`src/rtl/isp_pkg.sv`:
```
// Shared definitions for the ISP white-balance blocks: colour codes, gain
// constants, the AWB controller state encoding and the gain helper functions.
package isp_pkg;

  localparam logic [1:0] RED   = 2'd0;
  localparam logic [1:0] GREEN = 2'd1;
  localparam logic [1:0] BLUE  = 2'd2;

  localparam logic [15:0] GAIN_UNITY = 16'h0100;
  localparam logic [15:0] GAIN_MAX   = 16'h0FFF;

  typedef enum logic [2:0] {
    ST_IDLE,
    ST_ACCUM,
    ST_DIV_R,
    ST_DIV_B,
    ST_UPDATE
  } awb_state_t;

  // Turns a raw divider result into a usable gain: degenerate statistics give
  // unity, anything beyond the WB stage's range is pinned to GAIN_MAX.
  function automatic logic [15:0] div_to_gain(input logic degenerate,
                                               input logic ovf,
                                               input logic [15:0] quo);
    if (degenerate)
      return GAIN_UNITY;
    else if (ovf || (quo > GAIN_MAX))
      return GAIN_MAX;
    else
      return quo;
  endfunction

  // One step of the first-order smoothing filter: move half way from the
  // current gain toward the freshly computed one, clamped to [0, GAIN_MAX].
  function automatic logic [15:0] iir_step(input logic [15:0] k_old,
                                           input logic [15:0] k_calc);
    logic signed [17:0] diff;
    logic signed [17:0] next;
    diff = $signed({2'b00, k_calc}) - $signed({2'b00, k_old});
    next = $signed({2'b00, k_old}) + (diff >>> 1);
    if (next < 18'sd0)
      return 16'h0000;
    else if (next > $signed({2'b00, GAIN_MAX}))
      return GAIN_MAX;
    else
      return next[15:0];
  endfunction

endpackage

```
`src/rtl/awb_div_seq.sv`:
```
// Restoring unsigned divider producing one quotient bit per clock.
// A start pulse loads the operands; QW cycles later done pulses for one cycle
// with quo/ovf valid and held until the next start. ovf flags quotients that
// do not fit in QW bits (num >= den << QW).
module awb_div_seq #(
  parameter int NW = 48,
  parameter int DW = 40,
  parameter int QW = 16
) (
  input  logic          clk,
  input  logic          rst,
  input  logic          start,
  input  logic [NW-1:0] num,
  input  logic [DW-1:0] den,
  output logic          done,
  output logic [QW-1:0] quo,
  output logic          ovf
);
  localparam int CW = $clog2(QW + 1);
  localparam logic [CW-1:0] CNT_INIT = CW'(QW);
  localparam logic [CW-1:0] CNT_ONE  = CW'(1);

  logic [DW-1:0] rem;
  logic [DW-1:0] den_q;
  logic [QW-1:0] lo;
  logic [CW-1:0] cnt;
  logic [DW:0]   trial;
  logic [DW:0]   diff;
  logic          ovf_now;

  // Trial subtraction for the current quotient bit and load-time overflow test.
  always_comb begin
    trial   = {rem, lo[QW-1]};
    diff    = trial - {1'b0, den_q};
    ovf_now = ((DW + QW)'(num) >= {den, {QW{1'b0}}});
  end

  // Iteration register: load on start, then shift one quotient bit per cycle.
  // NOTE: clocked state is written with <= only, so every register samples the
  // pre-edge values and the order of statements inside the block is irrelevant.
  always_ff @(posedge clk) begin
    if (rst) begin
      rem   <= '0;
      den_q <= '0;
      lo    <= '0;
      cnt   <= '0;
      quo   <= '0;
      ovf   <= 1'b0;
      done  <= 1'b0;
    end else begin
      done <= 1'b0;
      if (start) begin
        // Upper numerator bits seed the remainder; they are < den unless ovf.
        rem   <= DW'(num[NW-1:QW]);
        lo    <= num[QW-1:0];
        den_q <= den;
        cnt   <= CNT_INIT;
        quo   <= '0;
        ovf   <= ovf_now;
      end else if (cnt != '0) begin
        if (trial >= {1'b0, den_q}) begin
          rem <= diff[DW-1:0];
          quo <= {quo[QW-2:0], 1'b1};
        end else begin
          rem <= trial[DW-1:0];
          quo <= {quo[QW-2:0], 1'b0};
        end
        lo  <= lo << 1;
        cnt <= cnt - CNT_ONE;
        if (cnt == CNT_ONE)
          done <= 1'b1;
      end
    end
  end

endmodule

```
`src/rtl/awb_gain_ctrl.sv`:
```
// Gray-world auto-white-balance controller. Accumulates per-channel sums and
// pixel counts over a frame, then divides G-relative ratios for R and B on a
// shared sequential divider and publishes Q8.8 gains to the WB stage.
// Gain ports are 16 bits wide, so QW is expected to stay at 16.
// Optional build macro: AWB_IIR_EN smooths successive gain updates.
module awb_gain_ctrl
  import isp_pkg::*;
#(
  parameter int ACC_W = 24,
  parameter int CNT_W = 16,
  parameter int QW    = 16
) (
  input  logic        clk,
  input  logic        rst,
  input  logic        frame_start_i,
  input  logic        frame_end_i,
  input  logic        valid_i,
  input  logic [1:0]  color_i,
  input  logic [7:0]  value_i,
  output logic [15:0] K_R,
  output logic [15:0] K_G,
  output logic [15:0] K_B,
  output logic        valid_gain_o,
  output logic        gain_updt_o,
  output logic        busy_o
);
  localparam int DW = ACC_W + CNT_W;
  localparam int NW = DW + 8;

  awb_state_t       state;
  logic [ACC_W-1:0] sum_q   [3];
  logic [CNT_W-1:0] cnt_q   [3];
  logic [ACC_W-1:0] sum_nxt [3];
  logic [CNT_W-1:0] cnt_nxt [3];
  logic             restart;
  logic             pix_ok;
  logic             start_q;
  logic             div_start;
  logic             div_done;
  logic             div_ovf;
  logic [QW-1:0]    div_quo;
  logic [ACC_W-1:0] s_op;
  logic [CNT_W-1:0] n_op;
  logic [DW-1:0]    num_prod;
  logic [DW-1:0]    den_prod;
  logic [NW-1:0]    div_num;
  logic             zero_r;
  logic             zero_b;
  logic [15:0]      kr_hold;
  logic [15:0]      kb_calc;

  function automatic logic [ACC_W-1:0] sat_sum(input logic [ACC_W-1:0] a,
                                               input logic [7:0] v);
    logic [ACC_W:0] t;
    t = {1'b0, a} + (ACC_W + 1)'(v);
    return t[ACC_W] ? '1 : t[ACC_W-1:0];
  endfunction

  function automatic logic [CNT_W-1:0] sat_cnt(input logic [CNT_W-1:0] a);
    return (&a) ? a : a + CNT_W'(1);
  endfunction

  assign K_G = GAIN_UNITY;

  // Next-value statistics: optional restart clear, then the qualified pixel.
  // NOTE: every always_comb output gets a default before any condition, so no
  // path leaves a value unassigned and no latch is inferred.
  always_comb begin
    restart = (state == ST_ACCUM) && frame_start_i && !frame_end_i;
    pix_ok  = (state == ST_ACCUM) && valid_i && (color_i != 2'd3);
    for (int c = 0; c < 3; c++) begin
      sum_nxt[c] = restart ? '0 : sum_q[c];
      cnt_nxt[c] = restart ? '0 : cnt_q[c];
      if (pix_ok && (color_i == 2'(c))) begin
        sum_nxt[c] = sat_sum(sum_nxt[c], value_i);
        cnt_nxt[c] = sat_cnt(cnt_nxt[c]);
      end
    end
  end

  // Statistics registers: cleared on frame start from IDLE, updated in ACCUM.
  // NOTE: this small register array is reset explicitly because a reset must
  // discard a partially accumulated frame, unlike storage arrays left unreset.
  always_ff @(posedge clk) begin
    if (rst) begin
      sum_q <= '{default: '0};
      cnt_q <= '{default: '0};
    end else if ((state == ST_IDLE) && frame_start_i) begin
      sum_q <= '{default: '0};
      cnt_q <= '{default: '0};
    end else if (state == ST_ACCUM) begin
      sum_q <= sum_nxt;
      cnt_q <= cnt_nxt;
    end
  end

  // Divider operands: R on the first start, B when the R result completes.
  always_comb begin
    s_op      = start_q ? sum_q[RED] : sum_q[BLUE];
    n_op      = start_q ? cnt_q[RED] : cnt_q[BLUE];
    num_prod  = DW'(sum_q[GREEN]) * DW'(n_op);
    den_prod  = DW'(s_op) * DW'(cnt_q[GREEN]);
    div_num   = {num_prod, 8'h00};
    div_start = start_q || ((state == ST_DIV_R) && div_done);
    zero_r    = (sum_q[RED] == '0) || (cnt_q[RED] == '0) || (cnt_q[GREEN] == '0);
    zero_b    = (sum_q[BLUE] == '0) || (cnt_q[BLUE] == '0) || (cnt_q[GREEN] == '0);
    kb_calc   = div_to_gain(zero_b, div_ovf, 16'(div_quo));
  end

  awb_div_seq #(
    .NW (NW),
    .DW (DW),
    .QW (QW)
  ) u_div (
    .clk   (clk),
    .rst   (rst),
    .start (div_start),
    .num   (div_num),
    .den   (den_prod),
    .done  (div_done),
    .quo   (div_quo),
    .ovf   (div_ovf)
  );

  // Control FSM with registered gain, valid, update and busy outputs.
  always_ff @(posedge clk) begin
    if (rst) begin
      state        <= ST_IDLE;
      start_q      <= 1'b0;
      kr_hold      <= GAIN_UNITY;
      K_R          <= GAIN_UNITY;
      K_B          <= GAIN_UNITY;
      valid_gain_o <= 1'b0;
      gain_updt_o  <= 1'b0;
      busy_o       <= 1'b0;
    end else begin
      start_q     <= 1'b0;
      gain_updt_o <= 1'b0;
      case (state)
        ST_IDLE: begin
          if (frame_start_i)
            state <= ST_ACCUM;
        end
        ST_ACCUM: begin
          if (frame_end_i) begin
            state   <= ST_DIV_R;
            start_q <= 1'b1;
            busy_o  <= 1'b1;
          end
        end
        ST_DIV_R: begin
          if (div_done) begin
            kr_hold <= div_to_gain(zero_r, div_ovf, 16'(div_quo));
            state   <= ST_DIV_B;
          end
        end
        ST_DIV_B: begin
          if (div_done) begin
`ifdef AWB_IIR_EN
            K_R <= valid_gain_o ? iir_step(K_R, kr_hold) : kr_hold;
            K_B <= valid_gain_o ? iir_step(K_B, kb_calc) : kb_calc;
`else
            K_R <= kr_hold;
            K_B <= kb_calc;
`endif
            valid_gain_o <= 1'b1;
            gain_updt_o  <= 1'b1;
            state        <= ST_UPDATE;
          end
        end
        ST_UPDATE: begin
          state  <= ST_IDLE;
          busy_o <= 1'b0;
        end
        default: state <= ST_IDLE;
      endcase
    end
  end

endmodule

```
`config.mk`:
```
export PLATFORM = asap7
export DESIGN_NAME = awb_gain_ctrl
export DESIGN_NICKNAME = d
export VERILOG_FILES = /design/src/rtl/isp_pkg.sv /design/src/rtl/awb_div_seq.sv /design/src/rtl/awb_gain_ctrl.sv
export SDC_FILE = /design/constraint.sdc
export NUM_CORES = 2
export LEC_CHECK = 0
export ABC_AREA = 1
export BUFFER_PORTS_ARGS = -buffer_cell BUFx3_ASAP7_75t_R
export CORE_UTILIZATION = 53
export CORNER = BC
export CTS_CLUSTER_SIZE = 28
export DETAILED_ROUTE_END_ITERATION = 8
export GPL_TIMING_DRIVEN = 0
export PLACE_DENSITY = 0.73
export SYNTH_ARGS = -nofsm -noshare
export SYNTH_HDL_FRONTEND = slang
export SYNTH_SLANG_ARGS = --single-unit
```
`constraint.sdc`:
```
# times in ps, capacitances in fF
create_clock -name clk -period 880 [get_ports clk]
set_clock_uncertainty 20 [all_clocks]
set_input_delay 44 -clock clk [delete_from_list [all_inputs] [get_ports clk]]
set_output_delay 44 -clock clk [all_outputs]
set_load 5 [all_outputs]
```
# After elaboration in Yosys (flattened, before gate mapping)
# Index checks and enable logic that the tools add are counted.
[word_totals]
output_inout_bits = 51
input_bits = 15
ff_bits = 286
wordCells = 130
[classes]
n_addsub = 8
bitwise = 3
n_lt_le_gt_ge = 3
n_eq_ne = 12
reduce_logical = 38
muxes = 41
mul = 2
[op_table]
columns = ["operator", "count"]
rows = [
  ["16-bit two-way mux", 15],
  ["24-bit two-way mux", 10],
  ["24-bit by 16-bit multiplier with 40-bit output", 2],
  ["24-bit by 8-bit adder with 25-bit output", 3],
  ["32-bit two-way mux", 2],
  ["48-bit by 56-bit greater-or-equal comparator with 1-bit output", 1],
  ["16-bit by 1-bit adder with 16-bit output (second input constant)", 3],
  ["16-bit logical NOT", 3],
  ["24-bit logical NOT", 2],
  ["16-bit AND reduction", 3],
  ["41-bit by 40-bit greater-or-equal comparator with 1-bit output", 1],
  ["40-bit two-way mux", 1],
  ["40-bit subtractor", 1],
  ["16-bit by 12-bit greater-than comparator with 1-bit output (second input constant)", 1],
  ["3-bit two-way mux", 4],
  ["3-bit one-hot mux with 4 select lines", 1],
  ["5-bit two-way mux", 2],
  ["1-bit logical AND", 9],
  ["2-bit OR reduction", 4],
  ["3-bit by 2-bit == test with 1-bit output (second input constant)", 2],
  ["1-bit logical OR", 6],
  ["2-bit inequality test (second input constant)", 3],
  ["2-bit AND reduction", 3],
  ["5-bit by 1-bit == test with 1-bit output (second input constant)", 1],
  ["16 further kinds", 24],
]

# Longest topological paths before layout
[logic_depth]
ltp_word = 7
depth_mapped = 42
ltp_nobuf = 37

# Hierarchy
# From an unflattened synthesis, not the netlist that was laid out.
[unflattened]
hier_cells = 6095
area_unflattened_um2 = 653.607
[by_module_without_submodules]
columns = ["mod", "seq_area_each_um2", "area_per_inst_um2", "cells_per_inst", "n_inst"]
rows = [
  ["awb_gain_ctrl", 47.531, 499.103, 4748, 1],
  ["awb_div_seq", 34.700, 154.504, 1347, 1],
]

# Worst setup path before layout
# OpenSTA, ideal clock, no wires.
[synth_path]
path_type = "reg-to-reg"
from = "reg start_q"
to = "reg u_div.ovf"
setup_time_ps = 10.5
required_ps = 849.5
setup_slack_ps = -0.2
arrival_time_ps = 849.7
path_stages_with_launch = 41
n_path_buf = 7
period_less_slack_ps = 880.2
path_cell_list = "DFFHQNx1 > BUFx12f > BUFx12f > BUFx2 > BUFx2 > BUFx2 > BUFx2 > OA21x2 > BUFx2 > INVx1 > NAND2x1 > FAx1 > FAx1 > INVx1 > FAx1 > INVx1 > FAx1 > INVx1 > [5 not listed] > AO21x1 > AO21x1 > AO21x1 > NAND2x1 > AO21x1 > NAND2x1 > AO21x1 > NAND2x1 > NAND2x1 > XNOR2x2 > NAND3x1 > NOR2x1 > NAND3x1 > NOR2x1 > NAND2x1 > NOR3x1 > AOI21x1 > AOI21x1"
[synth_via]
elab_chain_cells = 3
word_cells_on_any_way = 6
classes_between = "mul (2); order compare (1); mux (2); reduce/logical (1)"
[synth_rtl]
columns = ["element", "line_no", "text"]
rows = [
  ["start, declared", "awb_gain_ctrl.sv:37", "logic start_q;"],
  ["start signal, assigned", "awb_gain_ctrl.sv:129", "start_q <= 1'b0;"],
  ["start signal, assigned", "awb_gain_ctrl.sv:137", "start_q <= 1'b0;"],
  ["start signal, assigned", "awb_gain_ctrl.sv:147", "start_q <= 1'b1;"],
  ["16-bit two-way mux or 24-bit two-way mux (tied branches)", "awb_gain_ctrl.sv:100, awb_gain_ctrl.sv:99", ""],
  ["24-bit by 16-bit multiplier with 40-bit output (on tied branches)", "awb_gain_ctrl.sv:101, awb_gain_ctrl.sv:102", ""],
  ["48-bit by 56-bit greater-or-equal comparator with 1-bit output", "awb_div_seq.sv:35", "ovf_now = ((DW + QW)'(num) >= {den, {QW{1'b0}}});"],
  ["end signal, assigned", "awb_div_seq.sv:59", "ovf <= ovf_now;"],
  ["end, declared", "awb_div_seq.sv:17", "output logic ovf"],
]
# Several ways; a longest one is shown, not always the timed one.
# A chain may end at the register's enable or synchronous reset.

# Final worst setup path
# Ends and elaborated chain as after synthesis.

==> summary.txt <==
Outcome
  • Status: complete, no violations

Finish
  • Design Area, Final: 644 um^2
  • Ant diodes: 0
  • Layout area overhead: 4.62%
  • Fraction of layout instances using a drive strength above 1: between 20 and 30%
  • # fillers: roughly 6300
  • Final core occ: 56.1%
  • Final-stage net count: 6500

Synthesis
  • #FFs+latches synth: 274
  • Top_reg_cell synth: DFFHQNx1
  • Post-synth cell types: 43
  • Yosys top cell by area: FAx1
  • Synthesized area: 616 um^2
  • Proportion of netlist area held by the largest area contributor: 20.5%
  • Yosys warnings: 1
  • Post-synth ARST share: 0%
  • Syn Inst Count: about 5700
  • Synth top cells by count: 1405 x INVx1, 622 x NOR2x1, 618 x FAx1
  • Register area share after synthesis: 13.0%
  • Area contributors post-synth: FAx1 20%, DFFHQNx1 13%, INVx1 10%, NOR2x1 8.8%, AND2x2 8.3%
  • Most common cell in the netlist: INVx1
  • Synth Area per Inst: 0.107 um^2

Placed design
  • GPL Wtd Cong: about 0.66
  • DP Area: 629 um^2
  • Post-DP HPWL: between 10000 and 15000 um
  • Port bufs: 38

Floorplan
  • Total die area: 1300 um^2
  • Chip width: 36.1 um
  • I/O pin count: 66
  • Number of cell rows: 125
  • Core area: about 1100 um^2
  • Initial core utilization: 53.6%
  • Die Y-Extent: 36.1 um

STA
  • Minimum clock period: 856 ps
  • Final setup fails: 0
  • Final hold viol count: 0
  • Worst-margin pin slew: 132 ps
  • Ratio of final minimum period to clock period: 97.2%
  • Pins Over Slew Limit: 0
  • Max Clk Rate: approximately 1200 MHz
  • Slew margin rel.: 58.6%

Critical path
  • Crit path capture: u_div.ovf
  • R2r setup slk: 24 ps
  • Critical path origin: start_q
  • Worst reg2reg startpoint: start_q
  • WS Path Type: register to register
  • R2R cell count: 39
  • RR Endpoint: u_div.ovf
  • Crit-path max cell delay: 57 ps
  • Crit. End Element: register
  • Req. time, crit path: 927 ps
  • CP startpoint kind: register
  • Worst-path maximum fanout: 19
  • CP arrival: 903 ps
  • Slowest-stage cell, CP: FAx1

Detailed routing
  • Vias post-DR: ~46000
  • Detailed Routing Iterations Pass 1: 5
  • WL M3: 7470 um
  • Drt via density: 7.38
  • DR DRC count: 0
  • Final wirelength: approximately 15000 um
  • DR WL M4: 2550 um
  • Iteration-0 DRC count of the detailed router: approximately 990
  • M2 Routed Length: 4780 um
  • WL/cell: about 2.4 um
  • DRT antenna net count: 0

Clock tree
  • Clk Tree Root Cell: BUFx8
  • H-tree Lvls: 1
  • Worst skew pair latency: 72 ps
  • Clk sinks: 274
  • CTS Buf Count: 18
  • TritonCTS clock tree: done
  • Clk buf depth: 3
  • Clock slew at reported path FFs: around 19 ps

Power
  • VDD IR max: 2.86 mV
  • Clock power share: 21.9%
  • Design Power: 0.00195 W
  • Static leakage: 485 nW
  • P_int: 0.00120 W
  • Power per Cell Area: 3030 nW/um^2
  • Switching part of the total: 38.5%
  • Sequential power share: between 20% and 30%
  • Combinational Power Share: 48.9%
  • Net switching power: 0.000750 W

Global routing
  • GRT Util Overall: between 10 and 15%
  • First-pass GRT wire length: approximately 23000 um
  • GR Overflow Total: 0
  • Largest net degree at the start of global routing: 26
  • Number of global-route vias before repair: ~42000

Worst hold path
  • Min-delay worst type: input port to register

Job
  • Max_cap viols: 0
cells in the final DEF (no fill, tap or decap), types with 48 or more instances in the layout:
| master | count |
|---|---|
| DFFHQNx1 | 274 |
| AO22x1 | 48 |
| OA21x2 | 122 |
| XOR2x2 | 269 |
| FAx1 | 618 |
| AND2x2 | 582 |
| NOR2x1 | 622 |
| AOI21x1 | 202 |
| AND3x1 | 129 |
| AO21x1 | 399 |
| INVx1 | 1398 |
| NAND2x1 | 305 |
| BUFx2 | 250 |
| BUFx3 | 98 |
| XNOR2x2 | 109 |
| OAI21x1 | 89 |
how the worst min path moves through the flow:
| stage | to | slack, ps | cells after the start | startpoint |
|---|---|---|---|---|
| after global routing | sum_q[25] | 0.3 | 5 | value_i[1] |
| final | sum_q[25] | 3 | 5 | value_i[1] |
| after CTS | sum_q[49] | 0.2 | 5 | value_i[1] |
| after detailed placement | u_div.quo[15] | 15 | 1 | u_div.quo[15] |
| after floorplan | u_div.quo[15] | 14 | 1 | u_div.quo[15] |
| after global placement | u_div.quo[15] | 15 | 1 | u_div.quo[15] |
area by class of cell:
cell class,instances,area [um^2],share of cell area (%)
Buffer,266,21.0,3.26
Clock buffer,23,6.72,1.04
Clock inverter,9,1.90,0.294
Inverter,1408,61.9,9.61
Multi-Input combinational cell,3778,454,70.5
Sequential cell,274,79.9,12.4
Tap cell,313,9.13,1.42
Tie cell,24,1.05,0.163
Timing Repair Buffer,97,8.47,1.32
critical path, delay by kind of cell (launching register included):
kind | cells | cell delay (ps)
AND/OR/NAND/NOR | 11 | 134
AO/OA/AOI/OAI | 10 | 180
adder cells (fa/ha/maj) | 6 | 223
flip-flops | 1 | 44
buffers and inverters | 10 | 172
XOR/XNOR | 2 | 52
flip-flops by register name, summed over array words and instances, names as in the netlist, 3 cells and up:
register,flops
sum_q,72
cnt_q,48
u_div.den_q,40
u_div.rem,40
u_div.quo,16
K_B,12
K_R,12
kr_hold,12
u_div.lo,8
u_div.cnt,5
state,3
power by group through the flow:
stage                     clock network, W  logic, W  registers [W]
after detailed placement                 0  0.000930       0.000585
after CTS                         0.000427  0.000935       0.000569
final                             0.000427  0.000952       0.000569
after floorplan                          0  0.000812       0.000580
after global routing              0.000441  0.000977       0.000570
after global placement                   0  0.000926       0.000585
metal layers:
metal	vias to the layer above	global-route usage, %	part of all wire, %
M7	-	0	0
M6	0	0	0.020
M5	12	1.59	1.9
M4	269	5.49	17
M3	3661	28.9	49
M2	25600	31.9	32
M1	16100	-	-
timing repair:
| item | in CTS | in global routing |
|---|---|---|
| setup buffers | 9 | 41 |
| resized for setup | 15 | 45 |
| cloned | 0 | 0 |
| hold endpoints to repair | 12 | 0 |
| endpoints found under the setup margin | 3 | 1 |
| hold buffers | 9 | 0 |
| pin swaps | 8 | 38 |
per-stage QoR:
stage	hold WS (ps)	setup WS [ps]	setup TNS, ps	std cells
CTS	0.168	2.63	0	6151
floorplan	13.6	0.973	0	5752
global placement	14.8	-95.6	-111	6103
global route	0.338	-1.59	-1.59	6192
finish	3.19	24.4	0	6192
detailed placement	14.8	-94.1	-101	6103
cells by family after synthesis:
kind of cell | Yosys count | share of synthesized area [%]
XOR/XNOR | 381 | 9.93
adder cells (fa/ha/maj) | 631 | 20.8
other | 2 | 0.0142
AND/OR/NAND/NOR | 1779 | 26.0
AO/OA/AOI/OAI | 987 | 17.0
flip-flops | 274 | 13.0
buffers and inverters | 1676 | 13.3
(Power assumes the default switching activity.)
